File: config.mk
export PLATFORM = ihp-sg13g2
export DESIGN_NAME = divider_scheduler_flat
export DESIGN_NICKNAME = d
export VERILOG_FILES = /design/src/rtl/divider_sched_pkg.sv /design/src/rtl/divider_scheduler_if.sv /design/src/rtl/divider_scheduler_arbiter.sv /design/src/rtl/divider_scheduler_divider.sv /design/src/rtl/divider_scheduler.sv /design/src/flat_wrapper.sv
export SDC_FILE = /design/constraint.sdc
export NUM_CORES = 1
export LEC_CHECK = 0
export ABC_CLOCK_PERIOD_IN_PS = 1900
export BUFFER_PORTS_ARGS = -buffer_cell sg13g2_buf_4
export CORE_MARGIN = 24
export CORE_UTILIZATION = 57
export CTS_CLUSTER_DIAMETER = 30
export DETAILED_ROUTE_END_ITERATION = 10
export PLACE_DENSITY_LB_ADDON = 0.2
export SETUP_SLACK_MARGIN = 0.15
export SLEW_MARGIN = 20
export SYNTH_ARGS = -nofsm -noshare
export SYNTH_HDL_FRONTEND = slang
export SYNTH_SLANG_ARGS = --single-unit
File: constraint.sdc
create_clock -name i_clock -period 1.9 [get_ports i_clock]
set_clock_uncertainty 0.05 [all_clocks]
set_input_delay 0.095 -clock i_clock [delete_from_list [all_inputs] [get_ports i_clock]]
set_output_delay 0.095 -clock i_clock [all_outputs]
set_load 0.005 [all_outputs]
File: src/rtl/divider_sched_pkg.sv
// Shared definitions for the divider scheduler: FSM encoding, watchdog margin
// and the quotient pattern returned on divide-by-zero.
package divider_sched_pkg;

    typedef enum logic [1:0] {
        S_IDLE  = 2'd0,
        S_START = 2'd1,
        S_WAIT  = 2'd2,
        S_DONE  = 2'd3
    } state_t;

    localparam int WATCHDOG_MARGIN = 3;

    // Every quotient bit is set when the divisor is zero.
    localparam logic DBZ_QUOTIENT_BIT = 1'b1;

    // WATCHDOG_LIMIT for an N-bit divider.
    function automatic int watchdog_limit(input int n);
        return n + WATCHDOG_MARGIN;
    endfunction

endpackage

File: src/rtl/divider_scheduler_if.sv
// Requester-side bundle of the divider scheduler.
// Handshake: a requester holds i_request and its operands until its o_grant pulse; o_done pulses once when the result is valid.
interface divider_scheduler_if #(
    parameter int N = 8,
    parameter int M = 4
);
    logic [M-1:0]            i_request;
    logic [M*N-1:0]          i_dividend;
    logic [M*N-1:0]          i_divisor;
    logic [M-1:0]            o_grant;
    logic [M-1:0]            o_done;
    logic [N-1:0]            o_quotient;
    logic [N-1:0]            o_remainder;
    logic                    o_divide_by_zero;
    logic                    o_error;
    logic                    o_busy;
    divider_sched_pkg::state_t dbg_state;

    modport master (
        output i_request, i_dividend, i_divisor,
        input  o_grant, o_done, o_quotient, o_remainder,
        input  o_divide_by_zero, o_error, o_busy, dbg_state
    );

    modport slave (
        input  i_request, i_dividend, i_divisor,
        output o_grant, o_done, o_quotient, o_remainder,
        output o_divide_by_zero, o_error, o_busy, dbg_state
    );

endinterface

File: src/rtl/divider_scheduler_arbiter.sv
// Round-robin arbiter: searches from last_i+1 upward, wrapping modulo M,
// and returns the first requester found as a one-hot grant plus its index.
module round_robin_arbiter #(
    parameter int M = 4
) (
    input  logic [M-1:0]         req_i,
    input  logic [$clog2(M)-1:0] last_i,
    output logic [M-1:0]         grant_o,
    output logic [$clog2(M)-1:0] index_o
);
    localparam int IW = $clog2(M);

    logic          found;
    logic [IW-1:0] cand;

    always_comb begin
        grant_o = '0;
        index_o = '0;
        found   = 1'b0;
        cand    = '0;
        for (int i = 1; i <= M; i++) begin
            cand = IW'((int'(last_i) + i) % M);
            if (!found && req_i[cand]) begin
                found         = 1'b1;
                grant_o[cand] = 1'b1;
                index_o       = cand;
            end
        end
    end

endmodule

File: src/rtl/divider_scheduler_divider.sv
// N-bit restoring divider, one quotient bit per cycle. The first bit is
// resolved on the start edge, so finished pulses N-1 edges after start is sampled.
module iterative_divider #(
    parameter int N = 8
) (
    input  logic         clk_i,
    input  logic         rst_i,
    input  logic         start_i,
    input  logic [N-1:0] dividend_i,
    input  logic [N-1:0] divisor_i,
    output logic         finished_o,
    output logic [N-1:0] quotient_o,
    output logic [N-1:0] remainder_o
);
    localparam int CW = $clog2(N + 1);

    logic [N-1:0] rem_q, quo_q;
    logic [CW-1:0] cnt_q;
    logic         running_q, finished_q;

    logic [N-1:0] src_rem, src_quo, step_rem, step_quo;
    logic [N:0]   shifted;
    logic         fits;

    always_comb begin
        src_rem  = start_i ? '0 : rem_q;
        src_quo  = start_i ? dividend_i : quo_q;
        shifted  = {src_rem, src_quo[N-1]};
        fits     = shifted >= {1'b0, divisor_i};
        // The partial remainder stays below the divisor, so N bits suffice.
        step_rem = fits ? (shifted[N-1:0] - divisor_i) : shifted[N-1:0];
        step_quo = {src_quo[N-2:0], fits};
    end

    always_ff @(posedge clk_i) begin
        if (rst_i) begin
            rem_q      <= '0;
            quo_q      <= '0;
            cnt_q      <= '0;
            running_q  <= 1'b0;
            finished_q <= 1'b0;
        end else begin
            finished_q <= 1'b0;
            if (start_i) begin
                rem_q     <= step_rem;
                quo_q     <= step_quo;
                cnt_q     <= CW'(N - 1);
                running_q <= 1'b1;
            end else if (running_q) begin
                rem_q <= step_rem;
                quo_q <= step_quo;
                cnt_q <= cnt_q - 1'b1;
                if (cnt_q == CW'(1)) begin
                    running_q  <= 1'b0;
                    finished_q <= 1'b1;
                end
            end
        end
    end

    assign finished_o  = finished_q;
    assign quotient_o  = quo_q;
    assign remainder_o = rem_q;

endmodule

File: src/rtl/divider_scheduler.sv
// Shares one iterative divider between M requesters: round-robin capture,
// divide-by-zero bypass, watchdog abort and one-cycle done pulse to the winner.
module divider_scheduler
    import divider_sched_pkg::*;
#(
    parameter int N = 8,
    parameter int M = 4
) (
    input logic                i_clock,
    input logic                i_reset,
    divider_scheduler_if.slave bus
);
    localparam int IW       = $clog2(M);
    localparam int WD_LIMIT = watchdog_limit(N);
    localparam int WW       = $clog2(WD_LIMIT + 1);

    state_t        state_q, state_d;
    logic [N-1:0]  dividend_hold_q, dividend_hold_d;
    logic [N-1:0]  divisor_hold_q, divisor_hold_d;
    logic [N-1:0]  quotient_q, quotient_d;
    logic [N-1:0]  remainder_q, remainder_d;
    logic [IW-1:0] winner_q, winner_d;
    logic [IW-1:0] last_served_q, last_served_d;
    logic [M-1:0]  grant_q, grant_d;
    logic [M-1:0]  done_q, done_d;
    logic          dbz_q, dbz_d;
    logic          err_q, err_d;
    logic [WW-1:0] wd_q, wd_d;

    logic [M-1:0]  arb_grant;
    logic [IW-1:0] arb_index;
    logic [M-1:0]  winner_onehot;
    logic          div_start, div_abort, div_rst, div_finished;
    logic [N-1:0]  div_quotient, div_remainder;

    round_robin_arbiter #(.M(M)) u_arbiter (
        .req_i   (bus.i_request),
        .last_i  (last_served_q),
        .grant_o (arb_grant),
        .index_o (arb_index)
    );

    iterative_divider #(.N(N)) u_divider (
        .clk_i       (i_clock),
        .rst_i       (div_rst),
        .start_i     (div_start),
        .dividend_i  (dividend_hold_q),
        .divisor_i   (divisor_hold_q),
        .finished_o  (div_finished),
        .quotient_o  (div_quotient),
        .remainder_o (div_remainder)
    );

    assign div_rst       = i_reset | div_abort;
    assign winner_onehot = {{(M-1){1'b0}}, 1'b1} << winner_q;

    always_ff @(posedge i_clock or posedge i_reset) begin
        if (i_reset) begin
            state_q         <= S_IDLE;
            dividend_hold_q <= '0;
            divisor_hold_q  <= '0;
            quotient_q      <= '0;
            remainder_q     <= '0;
            winner_q        <= '0;
            last_served_q   <= IW'(M - 1);
            grant_q         <= '0;
            done_q          <= '0;
            dbz_q           <= 1'b0;
            err_q           <= 1'b0;
            wd_q            <= '0;
        end else begin
            state_q         <= state_d;
            dividend_hold_q <= dividend_hold_d;
            divisor_hold_q  <= divisor_hold_d;
            quotient_q      <= quotient_d;
            remainder_q     <= remainder_d;
            winner_q        <= winner_d;
            last_served_q   <= last_served_d;
            grant_q         <= grant_d;
            done_q          <= done_d;
            dbz_q           <= dbz_d;
            err_q           <= err_d;
            wd_q            <= wd_d;
        end
    end

    always_comb begin
        state_d         = state_q;
        dividend_hold_d = dividend_hold_q;
        divisor_hold_d  = divisor_hold_q;
        quotient_d      = quotient_q;
        remainder_d     = remainder_q;
        winner_d        = winner_q;
        last_served_d   = last_served_q;
        dbz_d           = dbz_q;
        err_d           = err_q;
        wd_d            = wd_q;
        grant_d         = '0;
        done_d          = '0;
        div_start       = 1'b0;
        div_abort       = 1'b0;
        case (state_q)
            S_IDLE: begin
                if (|bus.i_request) begin
                    dividend_hold_d = bus.i_dividend[arb_index*N +: N];
                    divisor_hold_d  = bus.i_divisor[arb_index*N +: N];
                    winner_d        = arb_index;
                    last_served_d   = arb_index;
                    grant_d         = arb_grant;
                    state_d         = S_START;
                end
            end
            S_START: begin
                // A zero divisor passes through WAIT without starting the
                // divider, which lands its done two cycles after the grant.
                div_start = (divisor_hold_q != '0);
                wd_d      = '0;
                state_d   = S_WAIT;
            end
            S_WAIT: begin
                if (divisor_hold_q == '0) begin
                    quotient_d  = {N{DBZ_QUOTIENT_BIT}};
                    remainder_d = dividend_hold_q;
                    dbz_d       = 1'b1;
                    err_d       = 1'b0;
                    done_d      = winner_onehot;
                    state_d     = S_DONE;
                end else if (div_finished) begin
                    quotient_d  = div_quotient;
                    remainder_d = div_remainder;
                    dbz_d       = 1'b0;
                    err_d       = 1'b0;
                    done_d      = winner_onehot;
                    state_d     = S_DONE;
                end else if (wd_q == WW'(WD_LIMIT)) begin
                    quotient_d  = '0;
                    remainder_d = '0;
                    dbz_d       = 1'b0;
                    err_d       = 1'b1;
                    done_d      = winner_onehot;
                    div_abort   = 1'b1;
                    state_d     = S_DONE;
                end else begin
                    wd_d = wd_q + 1'b1;
                end
            end
            S_DONE: state_d = S_IDLE;
            default: state_d = S_IDLE;
        endcase
    end

    assign bus.o_grant          = grant_q;
    assign bus.o_done           = done_q;
    assign bus.o_quotient       = quotient_q;
    assign bus.o_remainder      = remainder_q;
    assign bus.o_divide_by_zero = dbz_q;
    assign bus.o_error          = err_q;
    assign bus.o_busy           = (state_q != S_IDLE);
    assign bus.dbg_state        = state_q;

endmodule
File: src/flat_wrapper.sv
// flat-port wrapper written by rule: the top's interface ports become plain ports
module divider_scheduler_flat import divider_sched_pkg::*;
#(
    parameter int N = 8,
    parameter int M = 4
)
  (i_clock, i_reset, bus_i_request, bus_i_dividend, bus_i_divisor, bus_o_grant, bus_o_done, bus_o_quotient, bus_o_remainder, bus_o_divide_by_zero, bus_o_error, bus_o_busy, bus_dbg_state);
  divider_scheduler_if #(.N(N), .M(M)) bus_i ();
  input logic i_clock;
  input logic i_reset;
  input wire logic [$bits(bus_i.i_request)-1:0] bus_i_request;
  input wire logic [$bits(bus_i.i_dividend)-1:0] bus_i_dividend;
  input wire logic [$bits(bus_i.i_divisor)-1:0] bus_i_divisor;
  output wire logic [$bits(bus_i.o_grant)-1:0] bus_o_grant;
  output wire logic [$bits(bus_i.o_done)-1:0] bus_o_done;
  output wire logic [$bits(bus_i.o_quotient)-1:0] bus_o_quotient;
  output wire logic [$bits(bus_i.o_remainder)-1:0] bus_o_remainder;
  output wire logic [$bits(bus_i.o_divide_by_zero)-1:0] bus_o_divide_by_zero;
  output wire logic [$bits(bus_i.o_error)-1:0] bus_o_error;
  output wire logic [$bits(bus_i.o_busy)-1:0] bus_o_busy;
  output wire logic [$bits(bus_i.dbg_state)-1:0] bus_dbg_state;
  assign bus_i.i_request = bus_i_request;
  assign bus_i.i_dividend = bus_i_dividend;
  assign bus_i.i_divisor = bus_i_divisor;
  assign bus_o_grant = bus_i.o_grant;
  assign bus_o_done = bus_i.o_done;
  assign bus_o_quotient = bus_i.o_quotient;
  assign bus_o_remainder = bus_i.o_remainder;
  assign bus_o_divide_by_zero = bus_i.o_divide_by_zero;
  assign bus_o_error = bus_i.o_error;
  assign bus_o_busy = bus_i.o_busy;
  assign bus_dbg_state = bus_i.dbg_state;
  divider_scheduler #(.N(N), .M(M)) u_core (.i_clock(i_clock), .i_reset(i_reset), .bus(bus_i));
endmodule
Yosys cells after proc, flatten, opt, wreduce, memory -nomap -nowiden
Cells that the tools add are included.

Add/subtract/negate cells: 7. Multipliers: 0. Divide/modulo/power cells: 0. Magnitude comparators: 9. Eq/ne operators: 10. Shifts and indexed selects: 3. Mux-type cells: 71. Bitwise operators: 5. Reduce and logical (&&, ||, !) cells: 24.

Operators with widths (count): $mux W8 (12); $shiftx A32 B6 Y8 (2); $mux W4 (13); $mux W1 (26); $mux W2 (8); $lt A2 B3 Y1 const B (4); $or A4 B4 Y4 (3); $ge A9 B8 Y1 (1); $bmux W1 S2 (4); $demux W1 S2 (4); $ge A2 B1 Y1 const B (4); $logic_not A8 Y1 (1); $pmux W2 S4 (1); $pmux W4 S2 (1); $reduce_bool A8 Y1 (1); $sub A8 B8 Y8 (1); $logic_and A1 B1 Y1 (7); $mux W3 (2); $ne A2 B2 Y1 const B (3); $reduce_and A2 Y1 (3); $reduce_bool A2 Y1 (3); $add A2 B1 Y2 const B (2); $add A2 B2 Y2 const B (2); $add A4 B1 Y4 const B (1); 17 further kinds (20).

Bits in registers: 74. Bits in latches: 0. Bits in writable memories: 0. ROM bits: 0. Word-level logic and storage cells: 147. Memories kept: 0.

Logic depth before layout (Yosys ltp)
Gate-level depths: netlist of run 1.

Depth after elaboration: 15. Mapped depth: 12.

Hierarchy
A second synthesis of run 1 with hierarchy kept.

Cell total of the unflattened synthesis: 469. Area, all modules: 8146.5 µm².

By module, submodules not included: divider_scheduler (instances 1, cells an instance 219, area each 4869.8 µm², seq. area each 2547.4 µm²); iterative_divider (instances 1, cells an instance 213, area each 2944.7 µm², seq. area each 1077.8 µm²); round_robin_arbiter (instances 1, cells an instance 37, area each 332.0 µm², seq. area each 0.0 µm²).

Least setup slack after synthesis of run 1
OpenSTA, ideal clock, no wires.

Path type: register to register. Start: register u_core.state_q[0] (netlist: u_core.bus.dbg_state[0]). End: register u_core.u_divider.rem_q[3] (netlist: u_core.u_divider.remainder_o[3]). Library setup time: 0.126 ns. Data arrival time: 1.574 ns. Required time: 1.724 ns. Slack: 0.149 ns. Stages on the path, launching flop included: 13. Path buffers: 4. Clock period less this slack: 1.751 ns. Cells stage by stage: dfrbpq_1 buf_16 nor2b_2 buf_8 a221oi_1 a221oi_1 a221oi_1 buf_4 nand4_1 buf_4 a21oi_2 mux2_1 a21oi_1.

Word-level cells in the longest chain between the ends: 7. Elaborated cells on any way between the ends: 13.

RTL lines: start: declaration (line divider_scheduler.sv:17) `state_t state_q, state_d;`; start signal: assignment (line divider_scheduler.sv:72) `state_q <= state_d;`; $eq A2 B1 Y1 (line divider_scheduler.sv:102) `case (state_q)`; $mux W1 (line divider_scheduler.sv:102); $mux W8, on equally long branches (line divider_scheduler_divider.sv:27, divider_scheduler_divider.sv:26); $sub A8 B8 Y8 / $ge A9 B8 Y1 (equally long branches) (line divider_scheduler_divider.sv:31, divider_scheduler_divider.sv:29); $mux W8 (line divider_scheduler_divider.sv:31) `step_rem = fits ? (shifted[N-1:0] - divisor_i) : shifted[N-1:0];`; $mux W8 (line divider_scheduler_divider.sv:49) `end else if (running_q) begin`; $mux W8 (line divider_scheduler_divider.sv:44) `if (start_i) begin`; end signal: assignment (line divider_scheduler_divider.sv:45) `rem_q <= step_rem;`; end signal: assignment (line divider_scheduler_divider.sv:50) `rem_q <= step_rem;`; end: declaration (line divider_scheduler_divider.sv:17) `logic [N-1:0] rem_q, quo_q;`.

Parallel ways exist; a longest one is shown, timed or not. The select of a mux whose other input is x is not followed. A chain may end at the register's enable or synchronous reset.

Worst setup path after layout of run 1
Start: register u_core.divisor_hold_q[1]. End: register u_core.u_divider.rem_q[5] (netlist: u_core.u_divider.remainder_o[5]).

Word-level cells in the longest chain between the ends: 7. Elaborated cells on any way between the ends: 14.

RTL lines: start: declaration (line divider_scheduler.sv:19) `logic [N-1:0] divisor_hold_q, divisor_hold_d;`; start signal: assignment (line divider_scheduler.sv:74) `divisor_hold_q <= divisor_hold_d;`; $reduce_bool A8 Y1 (line divider_scheduler.sv:116) `div_start = (divisor_hold_q != '0);`; $mux W1 (line divider_scheduler.sv:102); $mux W8, on equally long branches (line divider_scheduler_divider.sv:27, divider_scheduler_divider.sv:26); $sub A8 B8 Y8 / $ge A9 B8 Y1 (equally long branches) (line divider_scheduler_divider.sv:31, divider_scheduler_divider.sv:29); $mux W8 (line divider_scheduler_divider.sv:31); $mux W8 (line divider_scheduler_divider.sv:49); $mux W8 (line divider_scheduler_divider.sv:44).

Parallel ways exist; a longest one is shown, timed or not. The select of a mux whose other input is x is not followed.

==> results of run 1 <==
per-stage QoR:
stage | util (%) | worst slack (ps)
2_1_floorplan | - | 159
3_3_place_gp | 70.4 | 153
3_5_place_dp | 70.4 | 80.7
4_1_cts | 74.3 | 145
5_1_grt | 75.3 | 10.2
6_report | 75.3 | 80.2
cells in the mapped netlist, types with 6 or more instances:
cell	instances	area share (%)
and3_1	11	1.7
nor3_1	17	1.8
mux2_1	18	3.9
dfrbpq_1	74	43
and2_1	12	1.3
a21oi_1	62	6.7
o21ai_1	40	4.3
inv_1	19	1.2
buf_2	8	0.87
xnor2_1	6	1.0
nand3_1	12	1.3
mux4_1	16	7.3
nor2_1	45	3.9
a21o_1	7	1.1
nor2b_1	21	2.3
buf_1	32	2.8
nand2b_1	8	0.87
nand2_1	47	4.1
a221oi_1	17	2.9
power breakdown:
part | internal, mW | switching (mW)
Sequential | 2.94 | 0.315
Clock | 0.644 | 0.420
Combinational | 1.49 | 1.50
Total | 5.07 | 2.24
worst register-to-register path, delay by kind of cell, from the launching register on:
family | cells | stage delay [ps]
simple gates | 2 | 180
buf+inv | 1 | 160
compound gates | 6 | 1110
flops | 1 | 210
repair_timing:
item                                    in CTS  in global routing
setup buffers                                4                 10
hold buffers                                 6                  1
endpoints found under the setup margin       3                  9
gates resized for setup                      2                 16
pin swaps                                    3                 14
cloned                                       0                  0
endpoints found under the hold margin        4                  2
registers in the layout (all words and copies together) (netlist names):
name / count
u_core.bus.dbg_state: 2
u_core.bus.o_divide_by_zero: 1
u_core.bus.o_done: 4
u_core.bus.o_error: 1
u_core.bus.o_grant: 4
u_core.bus.o_quotient: 8
u_core.bus.o_remainder: 8
u_core.dividend_hold_q: 8
u_core.divisor_hold_q: 8
u_core.last_served_q: 2
u_core.u_divider.cnt_q: 4
u_core.u_divider.finished_o: 1
u_core.u_divider.quotient_o: 8
u_core.u_divider.remainder_o: 8
u_core.u_divider.running_q: 1
u_core.wd_q: 4
u_core.winner_q: 2
per-layer routing:
metal / global-route usage (%) / part of all wire [%] / vias to the layer above
Metal1: - / - / 2240
Metal2: 24.1 / 53 / 2025
Metal3: 13.4 / 42 / 175
Metal4: 0.0942 / 4.8 / 2
Metal5: 0 / 0.057 / -
layout make-up:
cell class,instances,share of cell area [%]
sequential,74,34.0
clock inverter,6,0.306
inverter,19,0.986
timing repair buffer,183,19.9
clock buffer,17,3.67
multi-input combinational,376,39.6
tie,22,1.50
cells by family (layout without fill, tap and decap cells):
| group | after synthesis | in the layout |
|---|---|---|
| AND/OR/NAND/NOR | 200 | 200 |
| AO/OA/AOI/OAI | 135 | 135 |
| flip-flops | 74 | 74 |
| buffers and inverters | 66 | 225 |
| multiplexers | 34 | 34 |
| XOR/XNOR | 7 | 7 |
| other | 1 | 22 |
final timing paths:
kind                       slack (ps)                              end  depth (start not counted)                     start
max                                80  u_core.u_divider.remainder_o[5]                          9  u_core.divisor_hold_q[1]
min                                20            u_core.bus.o_grant[3]                          3          bus_i_request[3]
max reg2reg                        80  u_core.u_divider.remainder_o[5]                          9  u_core.divisor_hold_q[1]
min reg2reg                       240         u_core.bus.o_quotient[4]                          2  u_core.bus.o_quotient[4]
max in group asynchronous         920        u_core.dividend_hold_q[6]                          5                   i_reset
min in group asynchronous         430          u_core.bus.dbg_state[0]                          3                   i_reset
==> results.rst, run 1 <==
.. list-table::
   :header-rows: 1

   * - Metric
     - Value
   * - Highest clock rate
     - ~550 MHz
   * - Final routed DRC violation total
     - 0
   * - Via count of the first global-routing pass
     - 4395
   * - Clock period minus final worst setup slack
     - roughly 1800 ps
   * - H-tree levels
     - 4
   * - Number of CTS-inserted buffers
     - 17
   * - Total number of nets in the final design
     - around 760
   * - Number of antenna violations at the first check in global routing
     - 0
   * - Layout-stage area growth over the synthesis result
     - 27.5%
   * - CP Launch Type
     - flip-flop
   * - Worst max-slew margin expressed relative to the limit
     - 84.6%
   * - Worst hold-check path type
     - in -> reg
   * - Boundary Pins
     - 99
   * - Most common library cell in the layout ignoring fill and taps
     - buf_4
   * - Layout fillers
     - 624
   * - Number of max-fanout violations in the final report
     - 1
   * - Arrival time worst endpoint
     - 1990 ps
   * - Number of placement rows
     - 31
   * - Most frequent cell on the critical path
     - a221oi_1
   * - Combined buffer and inverter count along the critical path
     - 1
   * - Number of setup violations in the final report
     - 0
   * - Antenna violation net count after detailed routing
     - 0
   * - Gr usage total
     - 9.09%
   * - Count of warnings emitted by yosys
     - 1
   * - Main combinational cell family by area after synthesis
     - simple AND/OR/NAND/NOR gates
   * - Post-route clock period utilization
     - 95.8%
   * - RSZ-0062 raised after global routing
     - yes
   * - Hold slack
     - between 15 and 20 ps
   * - First-pass GRT wire length
     - between 20000 and 30000 um
   * - Final Hold Viols
     - 0
   * - Post-synthesis compound-gate area fraction
     - approximately 16%
   * - TritonCTS clock tree
     - built
   * - Core ar.
     - 14200 um^2
   * - # port buffers
     - roughly 100
   * - Result of the run
     - complete, but fails checks
   * - Number of DRC markers after the initial detailed-route iteration
     - 342
   * - Final Instance Area
     - roughly 11000 um^2
   * - Top FF cell, synth
     - dfrbpq_1
   * - Crit path kind
     - reg -> reg
   * - Length of routed wiring on Metal2
     - between 10000 and 15000 um
   * - Clk slew on worst S/H paths
     - 30 ps
   * - DPL Wire Length
     - 15100 um
   * - Power per unit of standard cell area
     - 685 nW/um^2
   * - Parity-gate share of the synthesized area counting xor and xnor cells
     - under 10%
   * - Number of diodes
     - 0
   * - Clock Sink Count
     - 74
   * - Sequential share of the synthesized area
     - 43.3%
   * - Unique masters post-synth
     - 37
   * - Critical-path cell with the highest stage delay
     - a221oi_1
   * - Cell area after placement
     - 9980 um^2
   * - Share of post-route cells with drive strength above 1
     - 21.2%
   * - Via density per instance
     - about 6.4
   * - Critical Path Sink Type
     - flip-flop
   * - Leak Pwr
     - 298 nW
   * - Number of storage elements in the synthesis netlist
     - 74
   * - Pre-Repair DR Iteration Count
     - 5
   * - Die area
     - ~29000 um^2
   * - Length of routed Metal3 wiring
     - 8040 um
   * - TAP cells
     - 0
   * - Post-synthesis share of cell area spent on and, or, nand and nor gates
     - 21.3%
   * - Chip Height
     - ~170 um
   * - Area taken by multi-input logic gates
     - between 4000 and 5000 um^2
   * - Inst Count DP
     - roughly 650
   * - Crit path largest cell delay
     - 230 ps
   * - Metal4 wirelength from detailed routing
     - 923 um
   * - Crit path cell chain
     - or2_1, a221oi_1, a221oi_1, a221oi_1, buf_2, nand2_2, a21o_1, a221oi_1, a21o_1
   * - Via count
     - 4442
   * - Critical path peak fanout
     - 6
   * - Number of buffers between clock root and the deepest sink
     - 2
   * - Setup TNS Final
     - 0 ps
   * - Placer congestion estimate
     - approximately 0.58
   * - Avg WL per Cell
     - 27.5 um
   * - Proportion of synthesized area in mux cells
     - approximately 11%
   * - Violations in the final reports
     - max-fanout violations
   * - Pins over their slew limit
     - 0
   * - Clock root buffer master
     - buf_4
   * - Gate Count Post-Synth
     - about 520
   * - Initial standard-cell utilization of the core
     - 59.1%
   * - Avg Synthesized Cell Area
     - between 15 and 20 um^2
   * - CP required
     - around 2100 ps
   * - Maximum number of pins on one net before global-route repair
     - 17
   * - Post-detailed-routing wire length
     - 19200 um
   * - Sequential cell area
     - between 3000 and 4000 um^2
   * - Die span in x
     - 169 um
   * - Dominant delay contributor by cell family on the critical path
     - compound AO/OA/AOI/OAI gates
   * - Leading cell types in the layout, fill and taps excluded
     - buf_4 (100), dfrbpq_1 (71), buf_1 (68), a21oi_1 (59), nand2_1 (46)
   * - Maximum vdd drop
     - about 17 mV
   * - Number of max-cap violations
     - 0
   * - Cell area after synthesis
     - around 8400 um^2
   * - Overflow after GRT
     - 0
   * - Worst-margin pin slew
     - between 300 and 400 ps
   * - Later-pin clock latency in the skew report
     - about 340 ps
   * - Power, Total
     - ~7.3 mW
   * - Non-filler cells, final
     - about 700
(Power assumes the default switching activity.)
==> run 2: changes to the inputs <==
--- a/config.mk
+++ b/config.mk
@@ -6,11 +6,11 @@
 export NUM_CORES = 1
 export LEC_CHECK = 0
 export ABC_CLOCK_PERIOD_IN_PS = 1900
-export BUFFER_PORTS_ARGS = -buffer_cell sg13g2_buf_4
 export CORE_MARGIN = 24
-export CORE_UTILIZATION = 57
+export CORE_UTILIZATION = 60
 export CTS_CLUSTER_DIAMETER = 30
 export DETAILED_ROUTE_END_ITERATION = 10
+export DONT_BUFFER_PORTS = 1
 export PLACE_DENSITY_LB_ADDON = 0.2
 export SETUP_SLACK_MARGIN = 0.15
 export SLEW_MARGIN = 20
==> run 2 against run 1 <==
Clock power is essentially flat. Critical path depth grew 2. Worst hold slack lost 11 ps. Critical path type unchanged. Non-clock buffer count shrank 41. Sequential cell count is the same. First-iteration DRC count grew 15%. Wire length grew 7.1%. Die area shrank 3.6%. The flow still finishes with violations (max-fanout violations). Sequential power grew 2%. Design area shrank 5.1%. Combinational power shrank 6%.
==> results.rst, run 2 (synthesized netlist as in run 1, its figures left out) <==
.. list-table::
   :header-rows: 1

   * - Metric
     - Value
   * - Result of the run
     - complete, but fails checks
   * - Violations in the final reports
     - max-fanout violations
   * - Switching power summed over all nets
     - ~2.3 mW
   * - Share of total power in combinational logic
     - 39.0%
   * - Core ar.
     - between 10000 and 15000 um^2
   * - Share of post-route cells with drive strength above 1
     - slightly above 8%
   * - Final Instance Area
     - around 10000 um^2
   * - Sw Ratio
     - about a third
   * - Cell area after placement
     - about 8500 um^2
   * - Number of cells on the worst hold path
     - 2
   * - RSZ-0062 raised after global routing
     - yes
   * - Number of antenna violations at the first check in global routing
     - 0
   * - Initial standard-cell utilization of the core
     - between 60% and 70%
   * - Overflow after GRT
     - 0
   * - Power per unit of standard cell area
     - 708 nW/um^2
   * - Via density per instance
     - 6.88
   * - Count of cells along the worst register-to-register path
     - 11
   * - Worst-margin pin slew
     - 388 ps
   * - Total number of nets in the final design
     - approximately 720
   * - Maximum vdd drop
     - 9.47 mV
   * - Die span in x
     - around 170 um
   * - Die area
     - roughly 28000 um^2
   * - Final Hold Viols
     - 0
   * - Number of max-fanout violations in the final report
     - 1
   * - Clock Sink Count
     - 74
   * - Avg WL per Cell
     - 31.3 um
   * - Number of max-cap violations
     - 0
   * - Via count of the first global-routing pass
     - 4195
   * - Number of setup violations in the final report
     - 0
   * - Clock period minus final worst setup slack
     - between 1500 and 2000 ps
   * - Part of the power in registers
     - 46.1%
   * - Number of buffers between clock root and the deepest sink
     - 2
   * - Pre-Repair DR Iteration Count
     - 5
   * - Worst max-slew margin expressed relative to the limit
     - a little over four fifths
   * - Number of CTS-inserted buffers
     - 17
   * - Number of placement rows
     - 30
   * - Number of DRC markers after the initial detailed-route iteration
     - about 390
   * - First-pass GRT wire length
     - between 30000 and 40000 um
   * - Pins over their slew limit
     - 0
   * - TAP cells
     - 0
   * - Cell-internal power
     - 4.90 mW
   * - Setup TNS Final
     - 0 ps
   * - Critical path peak fanout
     - 5
   * - Leak Pwr
     - about 290 nW
   * - CP required
     - just over 2000 ps
   * - TritonCTS clock tree
     - built
   * - Boundary Pins
     - between 90 and 100
   * - Leading cell types in the layout, fill and taps excluded
     - buf_1 (71), dfrbpq_1 (71), a21oi_1 (59), dlygate4sd3_1 (58)
   * - Critical Path Sink Type
     - flip-flop
   * - Post-route clock period utilization
     - 91.9%
   * - Gr usage total
     - between 9 and 10%
   * - Post-detailed-routing wire length
     - a little over 20000 um
   * - Placer congestion estimate
     - 0.620
   * - H-tree levels
     - 4
   * - Final core utilization
     - between 70 and 80%
   * - Arrival time worst endpoint
     - ~1900 ps
   * - # port buffers
     - 0
   * - DPL Wire Length
     - about 14000 um
   * - Maximum number of pins on one net before global-route repair
     - 17
   * - Final routed DRC violation total
     - 0
   * - CP Launch Type
     - flip-flop
   * - Later-pin clock latency in the skew report
     - 340 ps
   * - Power, Total
     - between 7 and 8 mW
   * - Crit path kind
     - reg -> reg
   * - Antenna violation net count after detailed routing
     - 0
   * - Via count
     - between 4000 and 5000
   * - Clk slew on worst S/H paths
     - around 30 ps
   * - Part of the power in the clock network
     - ~15%
   * - Number of diodes
     - 0
   * - Chip Height
     - 166 um
   * - Layout-stage area growth over the synthesis result
     - 21.0%
   * - Worst hold-check path type
     - in -> reg
   * - Clock root buffer master
     - buf_4
   * - Highest clock rate
     - roughly 570 MHz
[run 2: path summary, 6_finish.rpt]
kind,from,end,slack (ps)
max in group asynchronous,i_reset,u_core.dividend_hold_q[3],820
worst min register to register,u_core.bus.o_quotient[7],u_core.bus.o_quotient[7],250
worst max register to register,u_core.bus.dbg_state[0],u_core.u_divider.remainder_o[5],150
min in group asynchronous,i_reset,u_core.wd_q[2],460
worst min-delay path,bus_i_dividend[14],u_core.dividend_hold_q[6],7
worst max-delay path,u_core.bus.dbg_state[0],u_core.u_divider.remainder_o[5],150
[run 2: metrics by stage]
stage / worst slack (ps) / hold WS (ps) / cells
2_1_floorplan: 159 / 129 / 538
3_3_place_gp: 118 / 135 / 551
3_5_place_dp: 39.8 / 137 / 551
4_1_cts: 152 / 0.481 / 628
5_1_grt: 56.8 / 0.425 / 656
6_report: 155 / 7.35 / 656
[run 2: critical path, stage by stage, from the launching register on]
cell and delay, ps:
dfrbpq_2 190, nor2b_2 160, mux2_2 240, a221oi_1 220, o21ai_1 110, buf_2 100, buf_2 90, nand2_2 40
buf_1 70, o21ai_1 60, a221oi_1 150, a21o_1 150
[run 2: power groups by stage]
stage	registers, mW	logic (mW)	clock network (mW)
after floorplan	3.13	2.09	0
after global placement	3.30	2.33	0
after detailed placement	3.33	2.40	0
after CTS	3.31	2.53	1.08
after global routing	3.37	3.05	1.15
final	3.31	2.80	1.07
[run 2: final cells by class]
type,count,area (um^2)
clock buffer,17,392
clock inverter,6,32.7
fill,522,3260
inverter,19,105
multi-input combinational,376,4230
sequential,74,3630
tie,22,160
timing repair buffer,142,1580
[run 2: timing repair]
action                     CTS  global route
resized for setup            5            15
setup endpoints to repair    7            18
setup buffers                3            21
hold buffers                51             7
pin swaps                    4            11
hold endpoints to repair    30             4
[run 2: metal layers]
layer / vias to the layer above / GRT usage, % / routed length [um]
Metal5: - / 0 / 50
Metal4: 4 / 0.240 / 1690
Metal3: 272 / 13.4 / 7930
Metal2: 2086 / 26.4 / 10900
Metal1: 2152 / - / -
==> run 3: changes to the inputs <==
--- a/config.mk
+++ b/config.mk
@@ -5,9 +5,9 @@
 export SDC_FILE = /design/constraint.sdc
 export NUM_CORES = 1
 export LEC_CHECK = 0
-export ABC_CLOCK_PERIOD_IN_PS = 1900
+export ABC_CLOCK_PERIOD_IN_PS = 1800
 export CORE_MARGIN = 24
-export CORE_UTILIZATION = 60
+export CORE_UTILIZATION = 63
 export CTS_CLUSTER_DIAMETER = 30
 export DETAILED_ROUTE_END_ITERATION = 10
 export DONT_BUFFER_PORTS = 1
==> constraint.sdc (replaced) <==
create_clock -name i_clock -period 1.8 [get_ports i_clock]
set_clock_uncertainty 0.05 [all_clocks]
set_input_delay 0.09 -clock i_clock [delete_from_list [all_inputs] [get_ports i_clock]]
set_output_delay 0.09 -clock i_clock [all_outputs]
set_load 0.005 [all_outputs]
==> run 3 against run 2 <==
The flow finishes with violations (max-fanout violations, negative setup slack). Critical path depth shrank 1. Cell count grew 1.5%. Combinational power grew 12%. Worst hold slack gained 8.0 ps. Die area shrank 3.4%. Clock power grew 6%. Global-route usage grew 1.6 points. Clock-buffer cell count is the same. Critical endpoint unchanged. Highest routed layer unchanged.
==> results.rst, run 3 (synthesized netlist as in run 1, its figures left out) <==
.. list-table::
   :header-rows: 1

   * - Metric
     - Value
   * - Result of the run
     - complete, but fails checks
   * - Violations in the final reports
     - max-fanout violations, negative setup slack
   * - Number of diodes
     - 0
   * - Number of cells on the worst hold path
     - 2
   * - Final routed DRC violation total
     - 0
   * - Core ar.
     - approximately 13000 um^2
   * - Worst r2r dst
     - u_core.u_divider.remainder_o[5]
   * - Via count
     - approximately 4700
   * - Later-pin clock latency in the skew report
     - 330 ps
   * - Cell area after placement
     - ~8600 um^2
   * - Clk slew on worst S/H paths
     - roughly 30 ps
   * - Via count of the first global-routing pass
     - about 4400
   * - Pins over their slew limit
     - 0
   * - Worst max-slew margin expressed relative to the limit
     - 84.6%
   * - Clock root buffer master
     - buf_4
   * - Sequential cell area
     - 3630 um^2
   * - Worst reg-to-reg setup slack
     - -30 ps
   * - # port buffers
     - 0
   * - Area taken by multi-input logic gates
     - ~4200 um^2
   * - Setup slack at placement
     - around 38 ps
   * - Number of antenna violations at the first check in global routing
     - 0
   * - Die area
     - 26700 um^2
   * - TritonCTS clock tree
     - built
   * - Clock Sink Count
     - 74
   * - Die span in x
     - approximately 160 um
   * - Total number of nets in the final design
     - around 730
   * - Number of max-cap violations
     - 0
   * - Layout-stage area growth over the synthesis result
     - 23.3%
   * - Share of post-route cells with drive strength above 1
     - around 8.6%
   * - Boundary Pins
     - between 90 and 100
   * - Pre-Repair DR Iteration Count
     - 5
   * - Number of CTS-inserted buffers
     - 17
   * - Via density per instance
     - 7.08
   * - Critical path peak fanout
     - 6
   * - CP Launch Type
     - flip-flop
   * - Placer congestion estimate
     - 0.627
   * - Final Hold Viols
     - 0
   * - Setup TNS Final
     - -57.8 ps
   * - Power per unit of standard cell area
     - roughly 750 nW/um^2
   * - Least setup slack across all paths after layout
     - -30.2 ps
   * - Leak Pwr
     - ~240 nW
   * - Gr usage total
     - between 10% and 20%
   * - Final Instance Area
     - about 10000 um^2
   * - Avg WL per Cell
     - 33.5 um
   * - H-tree levels
     - 4
   * - Critical Path Sink Type
     - flip-flop
   * - Number of setup violations in the final report
     - 3
   * - Arrival time worst endpoint
     - roughly 2000 ps
   * - RSZ-0062 raised after global routing
     - yes
   * - DPL Wire Length
     - ~14000 um
   * - Critical path launch point
     - u_core.divisor_hold_q[1]
   * - Most common library cell in the layout ignoring fill and taps
     - buf_1
   * - Chip Height
     - approximately 160 um
   * - Number of buffers between clock root and the deepest sink
     - 2
   * - Endpoint of the worst setup timing path
     - u_core.u_divider.remainder_o[5]
   * - Number of placement rows
     - 29
   * - Initial standard-cell utilization of the core
     - around two thirds
   * - Overflow after GRT
     - 0
   * - Post-route clock period utilization
     - 102%
   * - Post-detailed-routing wire length
     - between 20000 and 25000 um
   * - Antenna violation net count after detailed routing
     - 0
   * - Number of max-fanout violations in the final report
     - 1
   * - TAP cells
     - 0
   * - First-pass GRT wire length
     - 32800 um
   * - Clock period minus final worst setup slack
     - around 1800 ps
   * - Highest clock rate
     - between 500 and 600 MHz
   * - Crit path kind
     - reg -> reg
   * - Leading cell types in the layout, fill and taps excluded
     - buf_1 (72), dfrbpq_1 (71), dlygate4sd3_1 (66), a21oi_1 (59), nand2_1 (45)
   * - Worst hold-check path type
     - in -> reg
   * - Worst-margin pin slew
     - 386 ps
   * - Reg2reg start
     - u_core.divisor_hold_q[1]
   * - Maximum number of pins on one net before global-route repair
     - 17
   * - Layout fillers
     - ~430
   * - Count of cells along the worst register-to-register path
     - 10
   * - Maximum vdd drop
     - ~8.5 mV
   * - Number of DRC markers after the initial detailed-route iteration
     - about 450
   * - CP required
     - between 1500 and 2000 ps
run 3: cell types whose count changed in the layout (fill, tap and decap cells not counted), sizes merged:
cell and delta:
dlygate4sd3 +8, buf +2
run 3: power by group:
group	switching (mW)	internal, mW
registers	0.373	3.10
logic	1.69	1.46
clock network	0.455	0.679
total	2.52	5.24
run 3: worst min-delay path by stage:
stage / from / endpoint
after floorplan: bus_i_request[2] / u_core.bus.o_grant[2]
after global placement: bus_i_request[1] / u_core.bus.o_grant[1]
after detailed placement: bus_i_request[2] / u_core.bus.o_grant[2]
after CTS: bus_i_dividend[5] / u_core.dividend_hold_q[5]
after global routing: bus_i_dividend[6] / u_core.dividend_hold_q[6]
final: bus_i_dividend[6] / u_core.dividend_hold_q[6]
run 3: worst max-delay path, stage by stage (launching register included):
cell,delay (ps)
dfrbpq_2,190
or2_1,110
a221oi_1,200
a221oi_1,180
buf_1,110
o21ai_1,160
buf_2,170
nand2_2,80
a21o_1,120
a221oi_1,200
a21o_1,150
run 3: cell type report:
class / count / area share (%)
tie: 22 / 1.55
multi-input combinational: 376 / 41.1
inverter: 19 / 1.00
clock buffer: 17 / 3.79
clock inverter: 6 / 0.316
sequential: 74 / 35.1
timing repair buffer: 152 / 17.1
run 3: routing by layer:
layer | wire length, um | global-route usage [%] | vias to the layer above | part of all wire [%]
Metal1 | - | - | 2180 | -
Metal2 | 11500 | 30.5 | 2179 | 52
Metal3 | 8180 | 14.5 | 344 | 37
Metal4 | 2540 | 1.81 | 9 | 11
Metal5 | 85 | 0 | - | 0.38
run 3: what timing repair did:
action,in CTS,in global routing
hold buffers,64,2
gates resized for setup,6,14
endpoints found under the hold margin,31,1
pin swaps,8,13
setup endpoints to repair,9,38
setup buffers,8,9
cloned,0,0
run 3: metrics by stage:
stage / util [%] / instances / hold WS (ps) / power, mW
after floorplan: - / 538 / 124 / 5.52
after global placement: 68.2 / 560 / 129 / 6.02
after detailed placement: 68.2 / 560 / 133 / 6.11
after CTS: 80.5 / 655 / 0.0192 / 7.41
after global routing: 81.8 / 666 / 3.28 / 8.12
final: 81.8 / 666 / 15.3 / 7.76
